**src/rtl/fifo_rd_packer_pkg.sv**
```systemverilog
// Shared definitions for the FIFO read-side byte packer: FSM encoding and
// lane/keep helpers.
package fifo_rd_packer_pkg;

    localparam logic [1:0] ST_RUN        = 2'd0;
    localparam logic [1:0] ST_FLUSH_WAIT = 2'd1;
    localparam logic [1:0] ST_FLUSH_EMIT = 2'd2;

    localparam int MAX_BYTES = 64;

    // Lane counter must hold 0..BYTES inclusive.
    function automatic int lane_w(input int bytes);
        return $clog2(bytes + 1);
    endfunction

    function automatic logic [MAX_BYTES-1:0] keep_mask(input int lanes);
        logic [MAX_BYTES-1:0] m;
        m = '0;
        for (int i = 0; i < MAX_BYTES; i++) begin
            if (i < lanes) begin
                m[i] = 1'b1;
            end
        end
        return m;
    endfunction

endpackage

```
**src/rtl/fifo_rd_packer.sv**
```systemverilog
// Pops bytes from a 1-cycle-latency FIFO and packs them little-endian into
// BYTES-wide words on a valid/ready stream; flush emits a partial word.
module fifo_rd_packer
    import fifo_rd_packer_pkg::*;
#(
    parameter int BYTES = 4,
    parameter int CNT_W = 16
) (
    input  logic                 r_clk,
    input  logic                 rst,
    input  logic                 empty,
    output logic                 ren,
    input  logic [7:0]           rd_data,
    input  logic                 flush,
    output logic [8*BYTES-1:0]   m_data,
    output logic [BYTES-1:0]     m_keep,
    output logic                 m_valid,
    input  logic                 m_ready,
    output logic                 busy,
    output logic [CNT_W-1:0]     word_count
);

    localparam int              LW   = lane_w(BYTES);
    localparam logic [LW-1:0]   FULL = LW'(BYTES);

    logic [1:0]          state_q, state_d;
    logic [LW-1:0]       lanes_q, lanes_d, wr_idx;
    logic                rd_pend_q;
    logic [8*BYTES-1:0]  acc_q, acc_d, part_data;
    logic [BYTES-1:0]    part_keep;
    logic [8*BYTES-1:0]  m_data_q;
    logic [BYTES-1:0]    m_keep_q;
    logic                m_valid_q;
    logic [CNT_W-1:0]    cnt_q;
    logic                out_free, move, emit, room, ren_c;

    always_comb begin
        out_free  = !m_valid_q || m_ready;
        move      = (lanes_q == FULL) && out_free;
        room      = ({1'b0, lanes_q} + {{LW{1'b0}}, rd_pend_q}) < {1'b0, FULL};
        // Reading again on a move keeps the stream at one byte per cycle.
        ren_c     = !rst && (state_q == ST_RUN) && !empty && (room || move);
        emit      = (state_q == ST_FLUSH_EMIT) && out_free;
        wr_idx    = move ? '0 : lanes_q;
        lanes_d   = ((move || emit) ? '0 : lanes_q) + LW'(rd_pend_q);
        part_keep = BYTES'(keep_mask(int'(lanes_q)));
    end

    genvar gi;
    generate
        for (gi = 0; gi < BYTES; gi++) begin : g_lane
            assign acc_d[8*gi +: 8]     = (rd_pend_q && (wr_idx == LW'(gi))) ? rd_data
                                                                             : acc_q[8*gi +: 8];
            assign part_data[8*gi +: 8] = part_keep[gi] ? acc_q[8*gi +: 8] : 8'h00;
        end
    endgenerate

    always_comb begin
        state_d = state_q;
        case (state_q)
            ST_RUN: begin
                if (flush) begin
                    state_d = ST_FLUSH_WAIT;
                end
            end
            ST_FLUSH_WAIT: begin
                // Let the in-flight byte land and any full word move out first.
                if (!rd_pend_q && (lanes_q != FULL)) begin
                    state_d = (lanes_q == '0) ? ST_RUN : ST_FLUSH_EMIT;
                end
            end
            ST_FLUSH_EMIT: begin
                if (out_free) begin
                    state_d = ST_RUN;
                end
            end
            default: state_d = ST_RUN;
        endcase
    end

    always_ff @(posedge r_clk) begin
        if (rst) begin
            state_q   <= ST_RUN;
            lanes_q   <= '0;
            rd_pend_q <= 1'b0;
            acc_q     <= '0;
            m_data_q  <= '0;
            m_keep_q  <= '0;
            m_valid_q <= 1'b0;
            cnt_q     <= '0;
        end else begin
            state_q   <= state_d;
            lanes_q   <= lanes_d;
            rd_pend_q <= ren_c;
            acc_q     <= acc_d;
            if (move) begin
                m_data_q  <= acc_q;
                m_keep_q  <= '1;
                m_valid_q <= 1'b1;
            end else if (emit) begin
                m_data_q  <= part_data;
                m_keep_q  <= part_keep;
                m_valid_q <= 1'b1;
            end else if (m_ready) begin
                m_valid_q <= 1'b0;
            end
            if (m_valid_q && m_ready) begin
                cnt_q <= cnt_q + 1'b1;
            end
        end
    end

    assign ren        = ren_c;
    assign m_data     = m_data_q;
    assign m_keep     = m_keep_q;
    assign m_valid    = m_valid_q;
    assign busy       = (state_q == ST_FLUSH_WAIT) || (state_q == ST_FLUSH_EMIT);
    assign word_count = cnt_q;

endmodule

```
**config.mk**
```make
export PLATFORM = ihp-sg13g2
export DESIGN_NAME = fifo_rd_packer
export DESIGN_NICKNAME = d
export VERILOG_FILES = /design/src/rtl/fifo_rd_packer_pkg.sv /design/src/rtl/fifo_rd_packer.sv
export SDC_FILE = /design/constraint.sdc
export NUM_CORES = 1
export LEC_CHECK = 0
export BUFFER_PORTS_ARGS = -buffer_cell sg13g2_buf_4
export CORE_ASPECT_RATIO = 1.5
export CORE_MARGIN = 30
export CORE_UTILIZATION = 33
export CTS_CLUSTER_SIZE = 4
export DETAILED_ROUTE_END_ITERATION = 10
export PLACE_DENSITY = 0.57
export SYNTH_ARGS = -nofsm -noshare
export SYNTH_HDL_FRONTEND = slang
export SYNTH_SLANG_ARGS = --single-unit
```
**constraint.sdc**
```tcl
create_clock -name r_clk -period 1.4 [get_ports r_clk]
set_input_delay 0.14 -clock r_clk [delete_from_list [all_inputs] [get_ports r_clk]]
set_output_delay 0.14 -clock r_clk [all_outputs]
set_load 0.02 [all_outputs]
```
* Yosys cells after proc, flatten, opt, wreduce, memory -nomap -nowiden *
Index checks and enable logic that the tools add are counted.

operators by class
  equal/unequal tests = 10
  add/sub/neg operators = 3
  muxes and demuxes = 22
  order comparisons = 5
  reductions and logical operators = 25

operators with widths
  cell                                                                   count
  32-bit 2-to-1 mux                                                      2
  8-bit 2-to-1 mux                                                       4
  16-bit by 1-bit adder with 16-bit output (second input constant)       1
  1-bit logical AND                                                      11
  2-bit 2-to-1 mux                                                       4
  4-bit 2-to-1 mux                                                       2
  1-bit 2-to-1 mux                                                       7
  3-bit by 2-bit == test with 1-bit output (second input constant)       2
  3-bit logical NOT                                                      2
  1-bit by 3-bit < comparator with 1-bit output (first input constant)   2
  2-bit by 3-bit < comparator with 1-bit output (first input constant)   2
  3-bit 2-to-1 mux                                                       2
  2-bit inequality test (second input constant)                          3
  2-bit case mux with 3 select lines                                     1
  3-bit by 1-bit adder with 4-bit output                                 1
  1-bit logical NOT                                                      4
  1-bit logical OR                                                       4
  4-bit by 3-bit < comparator with 1-bit output (second input constant)  1
  3-bit by 1-bit adder with 3-bit output                                 1
  3-bit by 1-bit == test with 1-bit output (second input constant)       1
  3-bit == test (second input constant)                                  1
  3-bit inequality test (second input constant)                          1
  3-bit AND reduction                                                    1
  3-bit nonzero test                                                     1
  4 further kinds                                                        4

word-level totals
  bits of input ports = 13
  logic and storage cells = 76
  bits in registers = 91
  output and inout bits = 55

* Longest topological paths before layout *
Gate-level depths: netlist of the first run.

  word-level depth = 6
  depth in mapped cells = 8
  mapped depth without buffers = 5

* Worst setup path before layout of the first run *
Ideal clock, no wire load.

  kind = register to register
  from = register cnt_q[0] (netlist: word_count[0])
  to = register cnt_q[8] (netlist: word_count[8])
  clock period less this slack = 1.167 ns
  library setup time = 0.122 ns
  stages on the path, launching flop included = 7
  path buffers = 1
  data arrival time = 1.045 ns
  setup slack = 0.233 ns
  data required time = 1.278 ns
  cells stage by stage = dfrbpq_1 > and4_2 > and4_1 > buf_8 > nand4_1 > xor2_1 > nor2_1

on the way
  word-level cells in the longest chain between the ends = 1

RTL lines
  element                                   line                   source
  from (decl)                               fifo_rd_packer.sv:34   logic [CNT_W-1:0] cnt_q;
  from (signal assigned)                    fifo_rd_packer.sv:108  cnt_q <= cnt_q + 1'b1;
  16-bit by 1-bit adder with 16-bit output  fifo_rd_packer.sv:108

No other way between the ends.
A chain may end at the register's enable or synchronous reset.

* Worst setup path in the final report of the first run *
  from = register lanes_q[0]
  to = output port ren

on the way
  word-level cells in the longest chain between the ends = 4
  elaborated cells between the ends (all ways) = 6
  classes of those cells = add/sub: 1; order compare: 1; eq/ne: 1; reduce/logical: 3

RTL lines
  element                                                                                    line                                        source
  from (decl)                                                                                fifo_rd_packer.sv:27                        logic [LW-1:0] lanes_q, lanes_d, wr_idx;
  from (signal assigned)                                                                     fifo_rd_packer.sv:93                        lanes_q <= lanes_d;
  3-bit by 1-bit adder with 4-bit output / 3-bit == test (equally long branches)             fifo_rd_packer.sv:40, fifo_rd_packer.sv:39
  4-bit by 3-bit < comparator with 1-bit output / 1-bit logical AND (equally long branches)  fifo_rd_packer.sv:40, fifo_rd_packer.sv:39
  1-bit logical OR *                                                                         fifo_rd_packer.sv:42                        ren_c = !rst && (state_q == ST_RUN) && !empty && (room || move);
  1-bit logical AND *                                                                        fifo_rd_packer.sv:42
  to (decl)                                                                                  fifo_rd_packer.sv:12                        output logic ren,

Mark *: on every way between the ends. The rest lies on a longest branch, timed or not.

==> flow_metrics.py, run 1 <==
metrics = {
    "synth": {
        "synth_area_um2": 7440,
        "yosysSeqAreaShare": 0.599,
        "ys_seq_elements": 91,
        "ys_types": 30,
        "synth_top_area_share": 0.599,
        "syn_avg_cell_area_um2": 17.8,
        "synth_area_leader_cell": "dfrbpq_1",
        "ys_warn_count": 1,
        "syn_inst": 419,
        "yosys-top-cells-area": "dfrbpq_1, nand2_1, a21oi_1, nand3_1, xor2_1",
    },
    "timing": {
        "worst_pin_slew_ns": 0.509,
        "fanout_violations": 1,
        "rsz0062_at_grt": "no",
        "skew_ns": 0.00450,
        "slew_viol_final": 0,
        "setup_viol": 0,
        "min_period_ns": 1.31,
        "hold_violations": 0,
        "slew_headroom": 0.797,
        "max_freq_mhz": 764,
        "fin_crit_sh": 0.935,
        "fin_tns_setup_ns": 0,
    },
    "routing": {
        "wirelength_um": 14700,
        "drt-pass1-iter-count": 4,
        "detail_route.vias_per_cell": 5.16,
        "via_count": 3187,
        "drc": 0,
        "antenna_left": 0,
        "wl_per_cell_um": 23.8,
        "drt_iter0_drc": 94,
    },
    "clock_network": {
        "cts_tree": "done",
        "clk_latency_ns": 0.29,
        "numCtsBuffers": 17,
        "htree_levels": 4,
        "path_clk_slew_ns": 0.03,
        "cts_root_buf": "buf_8",
        "cts_buffer_depth": 2,
        "clkSinkCount": 91,
    },
    "die": {
        "die_h_um": 244,
        "initial_utilization": 0.336,
        "die_x_um": 183,
        "row_count": 48,
        "coreArea_um2": 22100,
        "taps": 0,
        "ioPinCount": 68,
        "dieArea_um2": 44500,
    },
    "worst_setup_path": {
        "criticalPathCategory": "flip-flop to primary output",
        "cp_data_required_time_ns": 1.26,
        "crit_family": "simple AND/OR/NAND/NOR gates",
        "crit_buf_inv": 1,
        "cp_max_fo": 5,
        "cp_slowest_cell": "dfrbpq_1",
        "worstSetupEndpointType": "primary output",
        "worstPathCellList": "nor2_2, and2_1, a22oi_1, nor4_2, buf_4",
        "start_kind": "flip-flop",
        "arrival_ns": 1.17,
        "slowest_delay_ns": 0.22,
    },
    "global_routing": {
        "grt_antenna_before_repair": 0,
        "grt_pass1_vias": 3327,
        "globalRouteOverflowTotal": 0,
        "grt_first_pass_wirelength_um": 22700,
        "track_usage": 0.0463,
        "grt_max_degree": 17,
    },
    "pwr": {
        "p_per_area_nw_per_um2": 628,
        "power_leakage_uw": 0.810,
        "p_total_uw": 6260,
        "max-vdd-ir-drop_mv": 11.0,
    },
    "finish": {
        "layout_common_cells": "nand2_1, tiehi, dfrbpq_1",
        "syn2layout_area_growth_pct": 33.9,
        "fin_nets": 628,
        "drive_gt1_frac": 0.160,
        "nFillCells": 1360,
        "diodes": 0,
        "postLayoutCellArea_um2": 9960,
    },
    "hold_path": {
        "min_path_type": "input pin to flip-flop",
    },
    "placed_design": {
        "dpl-instance-area_um2": 9120,
        "place_congestion": 0.514,
        "port_buffers": 67,
        "dpl.hpwl_um": 11600,
    },
    "job": {
        "cap_violations": 0,
    },
    "run_status": {
        "violations": "fanout limit",
        "outcome": "finished with violations",
    },
}
worst register-to-register path: cells and delay by family (launching register included):
| kind | cells | stage delay [ns] |
|---|---|---|
| flops | 1 | 0.22 |
| buf+inv | 2 | 0.28 |
| xor+xnor | 1 | 0.12 |
| simple gates | 4 | 0.55 |
worst paths after layout:
check	start	to	slack, ns	depth (start not counted)
worst max-delay path	lanes_q[0]$_SDFF_PP0_	ren	0.09	5
worst min register to register	acc_q[22]$_SDFFE_PP0P_	m_data[22]$_SDFFE_PP0P_	0.28	2
worst min-delay path	rd_data[2]	acc_q[18]$_SDFFE_PP0P_	0.04	3
worst max register to register	m_valid$_SDFFE_PP0P_	word_count[11]$_SDFFE_PP0P_	0.11	7
metrics by stage:
stage	setup slack, ns	hold WS, ns	cells	utilization
after detailed placement	0.0993	0.284	592	0.412
after floorplan	0.233	0.201	509	-
after CTS	0.00959	0.0150	615	0.448
after global routing	0.000284	0.0151	618	0.450
after global placement	0.120	0.275	592	0.412
final	0.0907	0.0413	618	0.450
Yosys cell counts (all sizes together):
master,instances
nand4,3
nand3,33
o21ai,11
nor3,7
and4,4
a21oi,55
or2,6
tiehi,1
mux2,8
nand3b,1
nand2b,4
and2,3
inv,12
nor2,27
xor2,15
dfrbpq,91
nor2b,14
nand2,92
a22oi,2
nor4,3
xnor2,3
buf,24
registers in the layout, summed over array words and instances (netlist names):
signal,flops
lanes_q,3
m_valid,1
state_q,2
word_count,16
rd_pend_q,1
m_keep,4
m_data,32
acc_q,32
where the power goes:
group	switching [µW]	total (µW)	internal, µW
clock	783	2500	1720
sequential	13.5	3570	3550
combinational	115	188	72.9
total	912	6260	5340
final cells by class:
class,instances,area (µm²),share of cell area
clock inverters,5,27.2,0.00273
inverters,12,65.3,0.00656
clock buffers,17,749,0.0753
repair buffers,111,1310,0.132
tie cells,91,660,0.0663
multi-input cells,291,2680,0.269
flip-flops and latches,91,4460,0.448
cell families after synthesis:
| logic type | after synthesis | share of synthesized area |
|---|---|---|
| buffers and inverters | 36 | 0.0412 |
| AO/OA/AOI/OAI | 68 | 0.0841 |
| other | 1 | 0.000976 |
| multiplexers | 8 | 0.0195 |
| AND/OR/NAND/NOR | 197 | 0.220 |
| flip-flops | 91 | 0.599 |
| XOR/XNOR | 18 | 0.0351 |
routing by layer:
metal	up-vias	global-route usage	wire [µm]
Metal2	1395	0.121	8230
Metal4	0	0	145
Metal3	25	0.0702	6350
Metal5	-	0	0
Metal1	1767	-	-
timing repair:
action | 4_1_cts | 5_1_grt
setup buffers | 0 | 3
setup endpoints to repair | 1 | 6
hold buffers | 1 | 0
gates resized for setup | 3 | 3
endpoints found under the hold margin | 1 | 0
pin swaps | 0 | 2
No activity file was read; power rests on OpenSTA's default activity.
==> inputs of run 2 (changes only) <==
--- a/config.mk
+++ b/config.mk
@@ -5,8 +5,9 @@
 export SDC_FILE = /design/constraint.sdc
 export NUM_CORES = 1
 export LEC_CHECK = 0
+export ABC_AREA = 1
 export BUFFER_PORTS_ARGS = -buffer_cell sg13g2_buf_4
-export CORE_ASPECT_RATIO = 1.5
+export CORE_ASPECT_RATIO = 0.8
 export CORE_MARGIN = 30
 export CORE_UTILIZATION = 33
 export CTS_CLUSTER_SIZE = 4
==> constraint.sdc (replaced) <==
create_clock -name r_clk -period 1.4 [get_ports r_clk]
set_input_delay 0.21 -clock r_clk [delete_from_list [all_inputs] [get_ports r_clk]]
set_output_delay 0.21 -clock r_clk [all_outputs]
set_load 0.02 [all_outputs]
==> run 2 against run 1 <==
The flow still finishes with violations (fanout limit). Synthesized area is 6.7% lower. Non-clock buffer count is 9 higher. Routed wire length is 6.0% lower. Clock skew is 0.0011 ns higher. Core utilization is 2.0 points higher. Final cell count is 0.16% lower. Fmax is 0.14% lower. Design area is 1.8% lower. Critical path type unchanged.
==> flow_metrics.py, run 2 <==
metrics = {
    "run_status": {
        "outcome": "finished with violations",
        "violations": "fanout limit",
    },
    "die": {
        "row_count": 34,
        "die_x_um": 222,
        "taps": 0,
        "initial_utilization": 0.334,
        "coreArea_um2": 20800,
        "die_h_um": 190,
        "ioPinCount": 68,
        "dieArea_um2": 42100,
    },
    "synth": {
        "yosys-top-cells-area": "dfrbpq_1, nor2_1, a21oi_1, a22oi_1, o21ai_1",
        "ys_seq_elements": 91,
        "synth_area_leader_cell": "dfrbpq_1",
        "synth_commonest_cells": "dfrbpq_1, nor2_1, inv_1",
        "synthFlopType": "dfrbpq_1",
        "syn_avg_cell_area_um2": 17.7,
        "synth_area_um2": 6940,
        "synth_top_area_share": 0.642,
        "ys_warn_count": 1,
        "post-synth-top-count-cell": "dfrbpq_1",
        "yosysSeqAreaShare": 0.642,
        "syn_inst": 392,
        "ys_types": 22,
    },
    "finish": {
        "stdcell_count": 617,
        "syn2layout_area_growth_pct": 40.8,
        "layout_common_cells": "tiehi, dfrbpq_1, buf_4",
        "diodes": 0,
        "drive_gt1_frac": 0.186,
        "nFillCells": 1233,
        "fin_nets": 617,
        "fin_util": 0.470,
        "layout_commonest_cell": "tiehi",
    },
    "clock_network": {
        "path_clk_slew_ns": 0.03,
        "clkSinkCount": 91,
        "htree_levels": 4,
        "numCtsBuffers": 17,
        "cts_buffer_depth": 2,
        "cts_root_buf": "buf_8",
        "cts_tree": "done",
        "clk_latency_ns": 0.29,
    },
    "timing": {
        "hold_slack_ns": 0.0658,
        "hold_violations": 0,
        "skew_ns": 0.00558,
        "setup_ws_ns": 0.0888,
        "min_period_ns": 1.31,
        "slew_viol_final": 0,
        "fanout_violations": 1,
        "fin_crit_sh": 0.937,
        "rsz0062_at_grt": "yes",
        "max_freq_mhz": 763,
        "setup_viol": 0,
        "worst_pin_slew_ns": 0.213,
        "slew_headroom": 0.915,
    },
    "global_routing": {
        "grt_max_degree": 17,
        "globalRouteOverflowTotal": 0,
        "grt_pass1_vias": 3298,
        "track_usage": 0.0452,
        "grt_antenna_before_repair": 0,
        "grt_first_pass_wirelength_um": 21500,
    },
    "placed_design": {
        "dpl.hpwl_um": 11100,
        "dp_cells": 580,
        "place_congestion": 0.488,
        "port_buffers": 67,
        "dpl_worst_slack_ns": -0.0816,
    },
    "worst_setup_path": {
        "cp_max_fo": 5,
        "cp_slowest_cell": "dfrbpq_1",
        "start_kind": "flip-flop",
        "criticalPathCategory": "flip-flop to primary output",
        "slowest_delay_ns": 0.21,
        "worstPathCellList": "nor3_2, buf_2, a22oi_1, nor4_2, buf_4",
        "arrival_ns": 1.10,
        "crit_family": "simple AND/OR/NAND/NOR gates",
        "crit_buf_inv": 2,
        "worstSetupEndpointType": "primary output",
        "cp_data_required_time_ns": 1.19,
    },
    "routing": {
        "antenna_left": 0,
        "drt_iter0_drc": 98,
        "wirelength_um": 13800,
        "wl_per_cell_um": 22.4,
        "detail_route.vias_per_cell": 4.99,
        "drc": 0,
        "via_count": 3080,
        "drt-pass1-iter-count": 4,
    },
    "pwr": {
        "max-vdd-ir-drop_mv": 15.7,
        "p_per_area_nw_per_um2": 649,
        "power_leakage_uw": 0.747,
        "p_total_uw": 6350,
    },
    "job": {
        "cap_violations": 0,
    },
    "hold_path": {
        "min_path_type": "input pin to flip-flop",
    },
}
==> run 2: changes by cell type after synthesis, sizes merged, moves of 7 or more <==
cell and change:
a21oi -13, a22oi +31, buf -7, inv +41, mux2 -8, nand2 -75
nand3 -30, nor2 +35, nor2b -11, nor3 +15, o21ai +23, xor2 -14
==> run 2: worst register-to-register path, stage by stage, from the launching register on <==
cell and delay (ns):
dfrbpq_2 0.19, nand2_2 0.06, nor2_2 0.07, nand4_1 0.15
nor3_2 0.11, nand4_1 0.15, nor3_2 0.15, nand3_1 0.16
nand2b_2 0.05, nor2b_2 0.10
==> run 2: layer usage <==
metal | GRT usage | wire, µm
Metal5 | 0 | 0
Metal4 | 0.000616 | 286
Metal3 | 0.0699 | 5750
Metal2 | 0.115 | 7810
==> run 2: cell families (layout without fill, tap and decap cells) <==
family                 count (synthesis)  in the layout  synth area share
buffers and inverters                 70            205            0.0593
AND/OR/NAND/NOR                      120            120             0.144
XOR/XNOR                               1              1           0.00209
AO/OA/AOI/OAI                        109            109             0.151
flip-flops                            91             91             0.642
other                                  1             91           0.00105
==> run 2: repair_timing <==
| action | CTS | global route |
|---|---|---|
| resized for setup | 4 | 6 |
| pin swaps | 2 | 5 |
| endpoints found under the hold margin | 0 | 0 |
| hold buffers | 0 | 0 |
| endpoints found under the setup margin | 1 | 13 |
| setup buffers | 1 | 4 |
==> run 2: through the flow <==
| stage | setup TNS, ns | area [µm²] |
|---|---|---|
| after floorplan | -0.0163 | 7600 |
| after global placement | -0.245 | 8850 |
| after detailed placement | -0.535 | 8850 |
| after CTS | 0 | 9730 |
| after global routing | -0.0126 | 9780 |
| final | 0 | 9780 |
==> run 2: where the power goes <==
part	total (µW)	internal, µW	switching (µW)
clock	2610	1800	810
sequential	3580	3560	13.8
combinational	162	51.3	110
total	6350	5410	934
==> run 2: final timing paths <==
| path | start | endpoint | slack, ns | depth (start not counted) |
|---|---|---|---|---|
| setup reg to reg | m_valid$_SDFFE_PP0P_ | word_count[15]$_SDFFE_PP0P_ | 0.11 | 9 |
| hold reg to reg | acc_q[19]$_SDFFE_PP0P_ | acc_q[19]$_SDFFE_PP0P_ | 0.29 | 2 |
| hold / removal | empty | rd_pend_q$_SDFF_PP0_ | 0.07 | 2 |
| setup / recovery | lanes_q[1]$_SDFF_PP0_ | ren | 0.09 | 5 |
==> run 2: area by class of cell <==
class	instances	area [µm²]	area share
flip-flops and latches	91	4470	0.457
multi-input cells	230	2090	0.214
repair buffers	120	1410	0.145
clock buffers	27	822	0.0841
tie cells	91	660	0.0676
inverters	53	290	0.0297
clock inverters	5	27.2	0.00278
